File: src/rtl/phase_enable_sequencer.sv
// Phase-enable sequencer: locks to the phase detector, then rotates a one-hot,
// gap-separated enable across NUM_PHASES power-clock phases. Optional macro: PHASE_RESYNC_EN.
module phase_enable_sequencer #(
  parameter int NUM_PHASES   = 4,
  parameter int PHASE_CYCLES = 4,
  parameter int LOCK_EDGES   = 3,
  parameter int TIMEOUT      = 64
) (
  input  logic                          clk,
  input  logic                          reset,
  input  logic                          start,
  input  logic                          stop,
  input  logic                          phase_in,
  output logic [NUM_PHASES-1:0]         en,
  output logic [NUM_PHASES-1:0]         en_bar,
  output logic [$clog2(NUM_PHASES)-1:0] phase_idx,
  output logic                          locked,
  output logic                          busy,
  output logic                          lock_err
);

  localparam int IDX_W  = $clog2(NUM_PHASES);
  localparam int SLOT_W = (PHASE_CYCLES > 1) ? $clog2(PHASE_CYCLES) : 1;
  localparam int EC_W   = (LOCK_EDGES > 1) ? $clog2(LOCK_EDGES) : 1;
  localparam int TO_W   = (TIMEOUT > 1) ? $clog2(TIMEOUT) : 1;

  localparam logic [IDX_W-1:0]  IDX_LAST  = IDX_W'(NUM_PHASES - 1);
  localparam logic [SLOT_W-1:0] SLOT_LAST = SLOT_W'(PHASE_CYCLES - 1);
  localparam logic [EC_W-1:0]   LOCK_LAST = EC_W'(LOCK_EDGES - 1);
  localparam logic [TO_W-1:0]   TO_LAST   = TO_W'(TIMEOUT - 1);

  typedef enum logic [2:0] {
    S_IDLE,
    S_ACQUIRE,
    S_RUN,
    S_DRAIN,
    S_ERROR
  } state_t;

  state_t            state, nxt_state;
  logic [SLOT_W-1:0] slot_cnt, nxt_slot;
  logic [IDX_W-1:0]  nxt_idx;
  logic [EC_W-1:0]   edge_cnt, nxt_edge_cnt;
  logic [TO_W-1:0]   to_cnt, nxt_to;
  logic              s1, s2, s3;
  logic              edge_pulse;
  logic              slot_wrap;
  logic [SLOT_W-1:0] slot_adv;
  logic [IDX_W-1:0]  idx_adv;
  logic              nxt_active;
  logic [NUM_PHASES-1:0] nxt_en;

  // s1/s2 resolve metastability on the asynchronous detector output; s3 is history.
  assign edge_pulse = s2 & ~s3;

  assign slot_wrap = (slot_cnt == SLOT_LAST);
  assign slot_adv  = slot_wrap ? '0 : slot_cnt + SLOT_W'(1);
  assign idx_adv   = !slot_wrap ? phase_idx :
                     (phase_idx == IDX_LAST) ? '0 : phase_idx + IDX_W'(1);

  // NOTE: every variable gets a default at the top of always_comb so that no
  // path through the case leaves it unassigned, which would infer a latch.
  always_comb begin
    nxt_state    = state;
    nxt_slot     = slot_cnt;
    nxt_idx      = phase_idx;
    nxt_edge_cnt = edge_cnt;
    nxt_to       = to_cnt;

    case (state)
      S_IDLE, S_ERROR: begin
        if (start && !stop) begin
          nxt_state    = S_ACQUIRE;
          nxt_edge_cnt = '0;
          nxt_to       = '0;
        end
      end
      S_ACQUIRE: begin
        if (stop) begin
          nxt_state = S_IDLE;
        end else if (edge_pulse) begin
          nxt_to = '0;
          if (edge_cnt == LOCK_LAST) begin
            nxt_state    = S_RUN;
            nxt_slot     = '0;
            nxt_idx      = '0;
            nxt_edge_cnt = '0;
          end else begin
            nxt_edge_cnt = edge_cnt + EC_W'(1);
          end
        end else if (to_cnt == TO_LAST) begin
          nxt_state = S_ERROR;
        end else begin
          nxt_to = to_cnt + TO_W'(1);
        end
      end
      S_RUN: begin
        nxt_slot = slot_adv;
        nxt_idx  = idx_adv;
        if (stop) nxt_state = S_DRAIN;
      end
      S_DRAIN: begin
        if (slot_wrap && phase_idx == IDX_LAST) begin
          nxt_state = S_IDLE;
          nxt_slot  = '0;
          nxt_idx   = '0;
        end else begin
          nxt_slot = slot_adv;
          nxt_idx  = idx_adv;
        end
      end
      default: nxt_state = S_IDLE;
    endcase

`ifdef PHASE_RESYNC_EN
    // A detector edge realigns the rotation to phase 0; in DRAIN it also
    // defers completion to the next full pass.
    if ((state == S_RUN || state == S_DRAIN) && edge_pulse) begin
      nxt_slot = '0;
      nxt_idx  = '0;
      if (state == S_DRAIN) nxt_state = S_DRAIN;
    end
`endif
  end

  assign nxt_active = (nxt_state == S_RUN) || (nxt_state == S_DRAIN);
  assign nxt_en     = (nxt_active && nxt_slot != '0)
                      ? (NUM_PHASES'(1) << nxt_idx) : '0;

  // Outputs are computed from next-state values so they are glitch-free flops
  // that line up with the state they describe.
  // NOTE: sequential state uses non-blocking assignments only, so every flop
  // samples pre-edge values regardless of statement order.
  always_ff @(posedge clk) begin
    if (reset) begin
      state     <= S_IDLE;
      slot_cnt  <= '0;
      phase_idx <= '0;
      edge_cnt  <= '0;
      to_cnt    <= '0;
      s1        <= 1'b0;
      s2        <= 1'b0;
      s3        <= 1'b0;
      en        <= '0;
      en_bar    <= '1;
      locked    <= 1'b0;
      busy      <= 1'b0;
      lock_err  <= 1'b0;
    end else begin
      s1        <= phase_in;
      s2        <= s1;
      s3        <= s2;
      state     <= nxt_state;
      slot_cnt  <= nxt_slot;
      phase_idx <= nxt_idx;
      edge_cnt  <= nxt_edge_cnt;
      to_cnt    <= nxt_to;
      en        <= nxt_en;
      en_bar    <= ~nxt_en;
      locked    <= nxt_active;
      busy      <= (nxt_state != S_IDLE) && (nxt_state != S_ERROR);
      lock_err  <= (nxt_state == S_ERROR);
    end
  end

endmodule
File: config.mk
export PLATFORM = asap7
export DESIGN_NAME = phase_enable_sequencer
export DESIGN_NICKNAME = d
export VERILOG_FILES = /design/src/rtl/phase_enable_sequencer.sv
export SDC_FILE = /design/constraint.sdc
export NUM_CORES = 1
export LEC_CHECK = 0
export BUFFER_PORTS_ARGS = -buffer_cell BUFx2_ASAP7_75t_R
export CAP_MARGIN = 20
export CORE_ASPECT_RATIO = 0.75
export CORE_MARGIN = 1.2
export CORE_UTILIZATION = 40
export CORNER = WC
export CTS_CLUSTER_SIZE = 10
export DETAILED_ROUTE_END_ITERATION = 6
export PLACE_DENSITY_LB_ADDON = 0.08
export SETUP_SLACK_MARGIN = 30.0
export SLEW_MARGIN = 20
export SYNTH_ARGS = -nofsm -noshare
export SYNTH_HDL_FRONTEND = slang
export SYNTH_SLANG_ARGS = --single-unit
File: constraint.sdc
# times in ps, capacitances in fF
create_clock -name clk -period 385 [get_ports clk]
set_input_delay 19.25 -clock clk [delete_from_list [all_inputs] [get_ports clk]]
set_output_delay 19.25 -clock clk [all_outputs]
set_load 10 [all_outputs]
==> qor.txt, run 1 <==
die area = 83.94 sq um
grt total ovfl = 0
Die W = 10.19 um
DR vias/cell = 6.164
Top delay family on crit path = simple AND/OR/NAND/NOR gates
sequential area share after synthesis = 43.27%
CP required = 466 ps
CTS H-tree lvls = 1
status = finished clean
DRT Pass-1 Iters = 2
Root Buffer = BUFx2
Pwr Density = 5010 nW/um^2
Ports = 18
final hold vios = 0
synth-to-layout area growth = 21.07%
Tot GR Track Use = 4.738%
CTS tree = done
post-synthesis compound-gate area fraction = 20.91%
starting density of the core = 41.56%
DIE HEIGHT = 8.240 um
Final min period = 343.1 ps
Static Leak = 0.2824 uW
register bit total from synthesis = 27
Post-Syn Nets = 151
routed wire length on M3 = 133 um
layout net count = 184
setup TNS = 0 ps
n_diodes = 0
worst path cell trace = OR4x1 > OR3x1 > OA21x2 > AO221x1 > AND2x4
Worst Setup End Kind = flip-flop
Synth cell types = 24
final cycle utilization of the critical path = 89.11%
Clk pin slew, worst setup/hold paths = 70 ps
CP bufs+invs = 0
Mean Syn Cell Area = 0.1246 sq um
Worst EP arrival = 424 ps
crit path kind = flip-flop to flip-flop
Placer Congestion = 0.5182
share of layout cells above drive strength 1 = 38.76%
clock latency on the worst-skew pair = 77 ps
Worst Hold Class = input pin to flip-flop
Slew @ Worst Pin = 84.93 ps
Max Cap Viol = 0
post-synthesis cell area = 18.20 sq um
ANT nets after route = 0
largest net degree at the start of global routing = 16
Core ar. = 43.78 sq um
Longest Clk Path Bufs = 2
Rel. slew slack = 73.46%
predominant post-synthesis flop cell = DFFHQNx1
# rows = 21
clock sinks = 27
first-pass GRT wire length = 510 um
synth warn = 1
routed via count = 1,356
fmax = 2915 MHz
average wire per standard cell = 1.409 um
simple-gate area share of the yosys netlist = 26.28%
M4 wire len = 27 um
DRT Wirelength = 310 um
Max IR drop VDD = 1.580 mV
# port buffers = 17
worst-path maximum fanout = 4
final core occ = 50.32%
WL M2 = 140 um
layout filler cell count = 232
Syn Inst Count = 146
main combinational cell family by area after synthesis = simple AND/OR/NAND/NOR gates
post-synthesis xor/xnor area fraction = 0%
adder-cell share of the synthesized area = 0%
unrepaired setup endpoints after global routing = false
Worst path max stage delay = 94 ps
Detailed Route Iter0 Violations = 7
setup violators final = 0
number of global-route vias before repair = 1,179
critical path startpoint category = flip-flop
Residual DRC = 0
ys async rst share = 0%
clock skew = 8.997 ps
DP HPWL = 241.6 um
CP max stage cell = DFFHQNx1
CTS Buf Count = 3
Slew Limit Fails = 0
==> stage by stage <==
stage | hold WS (ps) | cells | cell area, sq um | worst slack, ps | power (uW)
after detailed placement | 55.07 | 206 | 20.76 | 27.91 | 78.13
after global placement | 54.78 | 206 | 20.76 | 27.78 | 78.20
after CTS | 12.30 | 218 | 21.80 | 38.03 | 111.1
final | 17.10 | 220 | 22.03 | 41.94 | 110.4
after floorplan | 28.88 | 146 | 18.24 | 0.4341 | 76.37
after global routing | 14.10 | 220 | 22.03 | 30.48 | 113.6
==> kinds of logic (layout without fill, tap and decap cells) <==
logic type	count (synthesis)	in the layout
simple gates	51	51
buf+inv	35	67
compound gates	33	33
flops	27	27
==> sequential cells by signal, summed over array words and instances, names as in the netlist <==
name and count:
edge_cnt 2, s2 1, phase_idx 2, s1 1
slot_cnt 2, to_cnt 6, busy 1, state 1
en 4, lock_err 1, en_bar 4, locked 1
s3 1
==> worst min-delay path: stages <==
cell and delay [ps]:
BUFx2 19, BUFx2 24, INVx1 28, OA21x2 36
==> worst paths after layout <==
kind                                start       end  slack [ps]  cells after the start
worst max-delay path            to_cnt[3]  state[0]          42                      5
worst min-delay path                reset  lock_err          17                      4
worst max register to register  to_cnt[3]  state[0]          42                      5
worst min register to register         s1        s2          71                      1
==> what timing repair did <==
action | in CTS | in global routing
setup endpoints to repair | 5 | 6
gates resized for setup | 0 | 3
setup buffers | 3 | 2
hold buffers | 5 | 0
hold endpoints to repair | 9 | 0
==> synthesized netlist by cell type (4+ instances only) <==
cell type,number,share of area (%)
AND2x2,10,4.8
AND4x1,6,3.4
AO21x1,6,2.9
AOI21x1,4,2.6
BUFx2,6,2.4
DFFHQNx1,27,43
INVx1,27,6.5
NAND2x1,7,3.4
NOR2x1,7,3.4
OA21x2,10,5.6
OR2x2,4,1.9
OR3x1,7,3.4
==> cell type report <==
| cell class | count | area, sq um | area share, % |
|---|---|---|---|
| Timing Repair Buffer | 34 | 2.508 | 11.38 |
| Multi-Input combinational cell | 84 | 8.661 | 39.31 |
| Sequential cell | 27 | 7.873 | 35.74 |
| Tap cell | 42 | 1.225 | 5.559 |
| Clock buffer | 4 | 0.4228 | 1.919 |
| Inverter | 29 | 1.341 | 6.089 |
==> report_power, final <==
group | internal [uW] | switching [uW]
combinational | 4.49 | 5.45
sequential | 65.7 | 0.570
clock | 14.9 | 19.0
==> placed cells by master, fill, tap and decap left out, types with 3 or more instances in the layout <==
cell type / n
OA21x2: 10
OAI21x1: 3
AND2x2: 10
NOR2x1: 6
OR4x1: 3
AND4x1: 6
AO221x1: 3
AO32x1: 3
NAND2x1: 7
AOI21x1: 4
AND3x1: 3
OR3x1: 6
BUFx2: 35
INVx1: 26
OR2x2: 4
AO21x1: 6
DFFHQNx1: 27
==> routing by layer <==
layer	vias to the layer above	track usage (%)	part of all wire (%)
M1	552	-	-
M2	708	11.17	45
M3	81	8.576	43
M4	15	2.127	8.7
M5	0	1.379	2.9
M6	0	0	0
M7	-	0	0
Power figures use the tool's default switching activity.
==> run 2: changes to the inputs <==
CELL_PAD_IN_SITES_DETAIL_PLACEMENT = 0   (was unset)
CELL_PAD_IN_SITES_GLOBAL_PLACEMENT = 2   (was unset)
CORE_UTILIZATION = 33   (was 40)
PLACE_DENSITY = 0.84   (was unset)
PLACE_DENSITY_LB_ADDON = unset   (was 0.08)
==> qor.txt, run 2 (synthesis gave the netlist of run 1 again) <==
combinational share of power = 9.6% (+0.4 points)
fmax = 2874 MHz (-1.4%)
CTS H-tree lvls = 1 (unchanged)
Net Sw Frac = 22.68% (+0.041 points)
Worst path max stage delay = 110 ps (+16 ps)
Worst Hold Class = input pin to flip-flop
synth-to-layout area growth = 23.40%
layout net count = 188 (+2.2%)
setup TNS = 0 ps (unchanged)
Sequential Power Share = 59.8% (-0.3 points)
critical path startpoint category = flip-flop
ANT nets after route = 0 (unchanged)
setup violators final = 0 (unchanged)
reg2reg path depth = 6 (+1)
grt total ovfl = 0 (unchanged)
Root Buffer = BUFx2
die area = 96.91 sq um (+15%)
clock sinks = 27 (unchanged)
DIE HEIGHT = 8.831 um (+7.2%)
# rows = 23 (+9.5%)
cell mode on critical path = OAI21x1
Largest Register = to_cnt
DRT Wirelength = 337 um (+8.7%)
Int Power = 85.45 uW (+0.41%)
largest net degree at the start of global routing = 16 (unchanged)
CTS Buf Count = 3 (unchanged)
Detailed Route Iter0 Violations = 25 (+18)
Final min period = 347.9 ps (+4.893 ps)
Max Cap Viol = 0 (unchanged)
Max IR drop VDD = 2.119 mV (+34%)
clock latency on the worst-skew pair = 75 ps (-2 ps)
reg2reg end = to_cnt[4]
R2R Setup Slk = 37 ps (-5 ps)
unrepaired setup endpoints after global routing = false
commonest non-fill, non-tap cell in the layout = BUFx2
Static Leak = 0.2877 uW (+1.9%)
clock skew = 7.776 ps (-1.221 ps)
DRT Pass-1 Iters = 4 (+2)
starting density of the core = 34.34% (-7.2 points)
DR vias/cell = 5.763 (-6.5%)
Hold Path Sink = slot_cnt[0]
CP required = 463 ps (-3 ps)
FF-to-FF Start = state[0]
Worst Setup End Kind = flip-flop
worst path cell trace = BUFx3 > AND2x2 > OAI21x1 > BUFx2 > OAI21x1 > OA211x2
layout filler cell count = 283 (+22%)
Clk pin slew, worst setup/hold paths = 70 ps (about the same)
DP HPWL = 256 um (+6.0%)
status = finished clean
final hold vios = 0 (unchanged)
# port buffers = 17 (unchanged)
Regs by FF count = to_cnt (6), en (4), en_bar (4)
routed wire length on M3 = 146 um (+9.8%)
Placer Congestion = 0.5876 (+13%)
Pwr Density = 4938 nW/um^2 (-1.4%)
M4 wire len = 18 um (-33%)
Clk pwr share = 30.6% (about the same)
Tot GR Track Use = 4.134% (-0.60 points)
crit path launch = state[0]
CP max stage cell = DFFHQNx1
Core ar. = 52.98 sq um (+21%)
WL M2 = 161 um (+15%)
worst-path maximum fanout = 8 (+4)
routed via count = 1,314 (-3.1%)
Slew Limit Fails = 0 (unchanged)
Rel. slew slack = 73.69% (+0.23 points)
max reg flops = 6 (unchanged)
Die W = 10.97 um (+7.7%)
Worst EP arrival = 426 ps (about the same)
Slew @ Worst Pin = 84.19 ps (-0.7353 ps)
CTS tree = done
area of the multi-input gates = 8.661 sq um (unchanged)
average wire per standard cell = 1.478 um (+4.9%)
switching power = 25.15 uW (+0.65%)
final cycle utilization of the critical path = 90.38% (+1.3 points)
Ports = 18 (unchanged)
Longest Clk Path Bufs = 2 (unchanged)
register area = 7.873 sq um (unchanged)
share of layout cells above drive strength 1 = 39.56% (+0.80 points)
crit path kind = flip-flop to flip-flop
CP bufs+invs = 2 (+2)
Residual DRC = 0 (unchanged)
Pwr Total = 110.9 uW (+0.47%)
hold path startpoint = reset
number of global-route vias before repair = 1,163 (-1.4%)
Top delay family on crit path = compound AO/OA/AOI/OAI gates
most frequent cells in the layout = BUFx2, INVx1, DFFHQNx1, AND2x2, OA21x2
hold path cells = 4 (unchanged)
first-pass GRT wire length = 528 um (+3.5%)
n_diodes = 0 (unchanged)
[run 2: changes by cell type in the layout (fill, tap and decap cells not counted), sizes merged]
cell | before | now
BUF | 38 | 42
[run 2: worst min-delay path, cell delays in order]
cell and delay, ps:
BUFx2 19, BUFx2 22, BUFx2 37, NOR2x1 22
[run 2: what timing repair did]
action,4_1_cts,5_1_grt
endpoints found under the hold margin,9,1
setup buffers,5,4
gates resized for setup,1,1
hold buffers,5,1
pin swaps,0,1
setup endpoints to repair,3,3
[run 2: cell type report]
class                           count  share of cell area [%]
Timing Repair Buffer               38                   12.60
Tap cell                           46                   5.974
Inverter                           29                   5.909
Clock buffer                        4                   1.883
Sequential cell                    27                   35.06
Multi-Input combinational cell     84                   38.57
[run 2: worst max-delay path by stage]
stage	to	slack [ps]	depth (start not counted)
floorplan	to_cnt[4]	0.4	6
global placement	edge_cnt[0]	28	5
detailed placement	edge_cnt[0]	32	5
CTS	edge_cnt[0]	32	5
global route	to_cnt[4]	29	6
finish	to_cnt[4]	37	6
[run 2: power by group through the flow]
| stage | Sequential (uW) | Combinational (uW) | Clock [uW] |
|---|---|---|---|
| floorplan | 69.0 | 7.33 | 0 |
| global placement | 69.0 | 8.99 | 0 |
| detailed placement | 69.0 | 9.05 | 0 |
| CTS | 66.3 | 10.3 | 34.7 |
| global route | 66.4 | 11.2 | 35.9 |
| finish | 66.3 | 10.7 | 33.9 |
[run 2: metrics by stage]
stage | hold WS (ps) | std cells | util (%) | area (sq um) | worst slack (ps)
2_1_floorplan | 28.88 | 146 | - | 18.24 | 0.4341
3_3_place_gp | 54.89 | 209 | 39.30 | 20.82 | 27.81
3_5_place_dp | 55.25 | 209 | 39.30 | 20.82 | 32.08
4_1_cts | 1.811 | 223 | 41.63 | 22.06 | 31.81
5_1_grt | 7.303 | 228 | 42.38 | 22.45 | 29.19
6_report | 10.73 | 228 | 42.38 | 22.45 | 37.05
[run 2: per-layer routing]
layer	track usage (%)	vias to the layer above	part of all wire, %
M1	-	560	-
M2	10.30	682	48
M3	7.548	59	43
M4	1.189	13	5.3
M5	1.005	0	3.0
M6	0	0	0
M7	0	-	0
==> run 3: changes to the inputs <==
GPL_TIMING_DRIVEN = 0   (was unset)
==> qor.txt, run 3 (synthesis gave the netlist of run 1 again) <==
status = finished clean
critical path startpoint category = flip-flop
share of layout cells above drive strength 1 = 42.93% (+3.4 points)
Rel. slew slack = 71.89% (-1.8 points)
Longest Clk Path Bufs = 2 (unchanged)
Core ar. = 52.98 sq um (unchanged)
CTS H-tree lvls = 1 (unchanged)
M4 wire len = 23 um (+28%)
Worst Hold Class = input pin to flip-flop
Int Power = 85.52 uW (about the same)
CP required = 440 ps (-23 ps)
Largest Register = to_cnt
worst path cell trace = BUFx3 > AND2x2 > OAI21x1 > OR3x1 > BUFx3 > AOI221x1
register area = 7.873 sq um (unchanged)
switching power = 25.77 uW (+2.5%)
worst slack, placed = -10.78 ps (-42.86 ps)
routed via count = 1,403 (+6.8%)
Worst path max stage delay = 109 ps (about the same)
Static Leak = 0.3100 uW (+7.8%)
Max Cap Viol = 0 (unchanged)
n_diodes = 0 (unchanged)
clock skew = 8.681 ps (+0.9054 ps)
Hold Path Sink = s1
CP bufs+invs = 2 (unchanged)
CTS tree = done
clock latency on the worst-skew pair = 77 ps (+2 ps)
FF-to-FF Start = locked
Pwr Total = 111.6 uW (+0.65%)
crit path launch = locked
cell mode on critical path = BUFx3
Placer Congestion = 0.5422 (-7.7%)
# rows = 23 (unchanged)
crit path kind = flip-flop to flip-flop
routed wire length on M3 = 153 um (+4.8%)
reg2reg path depth = 6 (unchanged)
Worst Setup End Kind = flip-flop
starting density of the core = 34.34% (unchanged)
die area = 96.91 sq um (unchanged)
synth-to-layout area growth = 27.40%
Max IR drop VDD = 1.888 mV (-11%)
CP max stage cell = DFFHQNx1
Tot GR Track Use = 4.455% (+0.32 points)
WL M2 = 163 um (+1.2%)
hold path startpoint = phase_in
Clk pin slew, worst setup/hold paths = 72 ps (+2 ps)
DR vias/cell = 5.920 (+2.7%)
Slew Limit Fails = 0 (unchanged)
Slew @ Worst Pin = 89.96 ps (+5.769 ps)
commonest non-fill, non-tap cell in the layout = BUFx2
R2R Setup Slk = 24 ps (-14 ps)
ANT nets after route = 0 (unchanged)
# port buffers = 17 (unchanged)
area of the multi-input gates = 8.719 sq um (+0.67%)
most frequent cells in the layout = BUFx2, DFFHQNx1, INVx1, OA21x2, AND2x2
hold path cells = 4 (unchanged)
Regs by FF count = to_cnt (6), en (4), en_bar (4)
setup violators final = 0 (unchanged)
setup TNS = 0 ps (unchanged)
Detailed Route Iter0 Violations = 63 (+150%)
Worst EP arrival = 416 ps (-9 ps)
worst-path maximum fanout = 8 (unchanged)
layout filler cell count = 264 (-6.7%)
final hold vios = 0 (unchanged)
Residual DRC = 0 (unchanged)
Root Buffer = BUFx2
fmax = 2767 MHz (-3.7%)
CTS Buf Count = 3 (unchanged)
number of global-route vias before repair = 1,229 (+5.7%)
worst setup margin = 23.55 ps (-13.50 ps)
Ports = 18 (unchanged)
DP HPWL = 250.8 um (-2.0%)
first-pass GRT wire length = 564 um (+6.8%)
Die W = 10.97 um (unchanged)
largest net degree at the start of global routing = 16 (unchanged)
grt total ovfl = 0 (unchanged)
Net Sw Frac = 23.09% (+0.41 points)
max reg flops = 6 (unchanged)
Sequential Power Share = 59.5% (-0.3 points)
Pwr Density = 4814 nW/um^2 (-2.5%)
Final min period = 361.5 ps (+13.50 ps)
final cycle utilization of the critical path = 93.88% (+3.5 points)
average wire per standard cell = 1.485 um (+0.48%)
final core occ = 43.75% (+1.4 points)
final instance area = 23.18 sq um (+3.2%)
DIE HEIGHT = 8.831 um (unchanged)
clock sinks = 27 (unchanged)
Top delay family on crit path = flip-flops
layout net count = 197 (+4.8%)
reg2reg end = to_cnt[5]
DRT Wirelength = 352 um (+4.5%)
Clk pwr share = 30.8% (+0.2 points)
combinational share of power = 9.7% (about the same)
DRT Pass-1 Iters = 3 (-1)
dpl cell area = 20.82 sq um (unchanged)
unrepaired setup endpoints after global routing = true
==> run 3: cell count changes in the layout (fill, tap and decap cells not counted), sizes merged <==
| cell | change |
|---|---|
| BUF | +9 |
==> run 3: cell type report <==
cell class	instances	area share, %
plain buffers	6	1.950
multi-input cells	84	37.61
clock buffers	4	1.824
flip-flops and latches	27	33.96
well taps	46	5.786
inverters	29	5.786
repair buffers	41	13.08
==> run 3: worst max-delay path by stage <==
stage	end	slack, ps	cells past startpoint
2_1_floorplan	to_cnt[4]	0.4	6
3_3_place_gp	to_cnt[1]	-8	6
3_5_place_dp	to_cnt[1]	-11	6
4_1_cts	to_cnt[4]	21	6
5_1_grt	to_cnt[4]	16	6
6_report	to_cnt[5]	24	6
==> run 3: metal layers <==
layer | global-route usage, % | part of all wire, % | vias to the layer above
M3 | 8.487 | 43 | 75
M4 | 1.107 | 6.5 | 15
M5 | 1.092 | 3.4 | 0
M1 | - | - | 578
M7 | 0 | 0 | -
M6 | 0 | 0 | 0
M2 | 10.85 | 46 | 735
==> run 3: worst min-delay path: stages <==
cell    delay, ps
BUFx2          23
BUFx2          26
BUFx2          26
AND2x2         27
==> run 3: power by group through the flow <==
stage	clock, uW	sequential (uW)	combinational (uW)
3_3_place_gp	0	69.1	8.89
6_report	34.4	66.4	10.8
5_1_grt	37.0	66.5	11.4
3_5_place_dp	0	69.1	8.93
2_1_floorplan	0	69.0	7.33
4_1_cts	35.1	66.3	10.1
==> run 3: per-stage QoR <==
step | instances | hold WS (ps)
floorplan | 146 | 28.88
global placement | 209 | 54.77
detailed placement | 209 | 54.73
CTS | 225 | 7.958
global route | 237 | 3.613
finish | 237 | 9.327
==> run 3: timing repair <==
action                                  in CTS  in global routing
endpoints found under the setup margin       8                  9
setup buffers                                8                 12
gates resized for setup                      2                  3
hold endpoints to repair                     6                  0
pin swaps                                    4                  7
hold buffers                                 4                  0
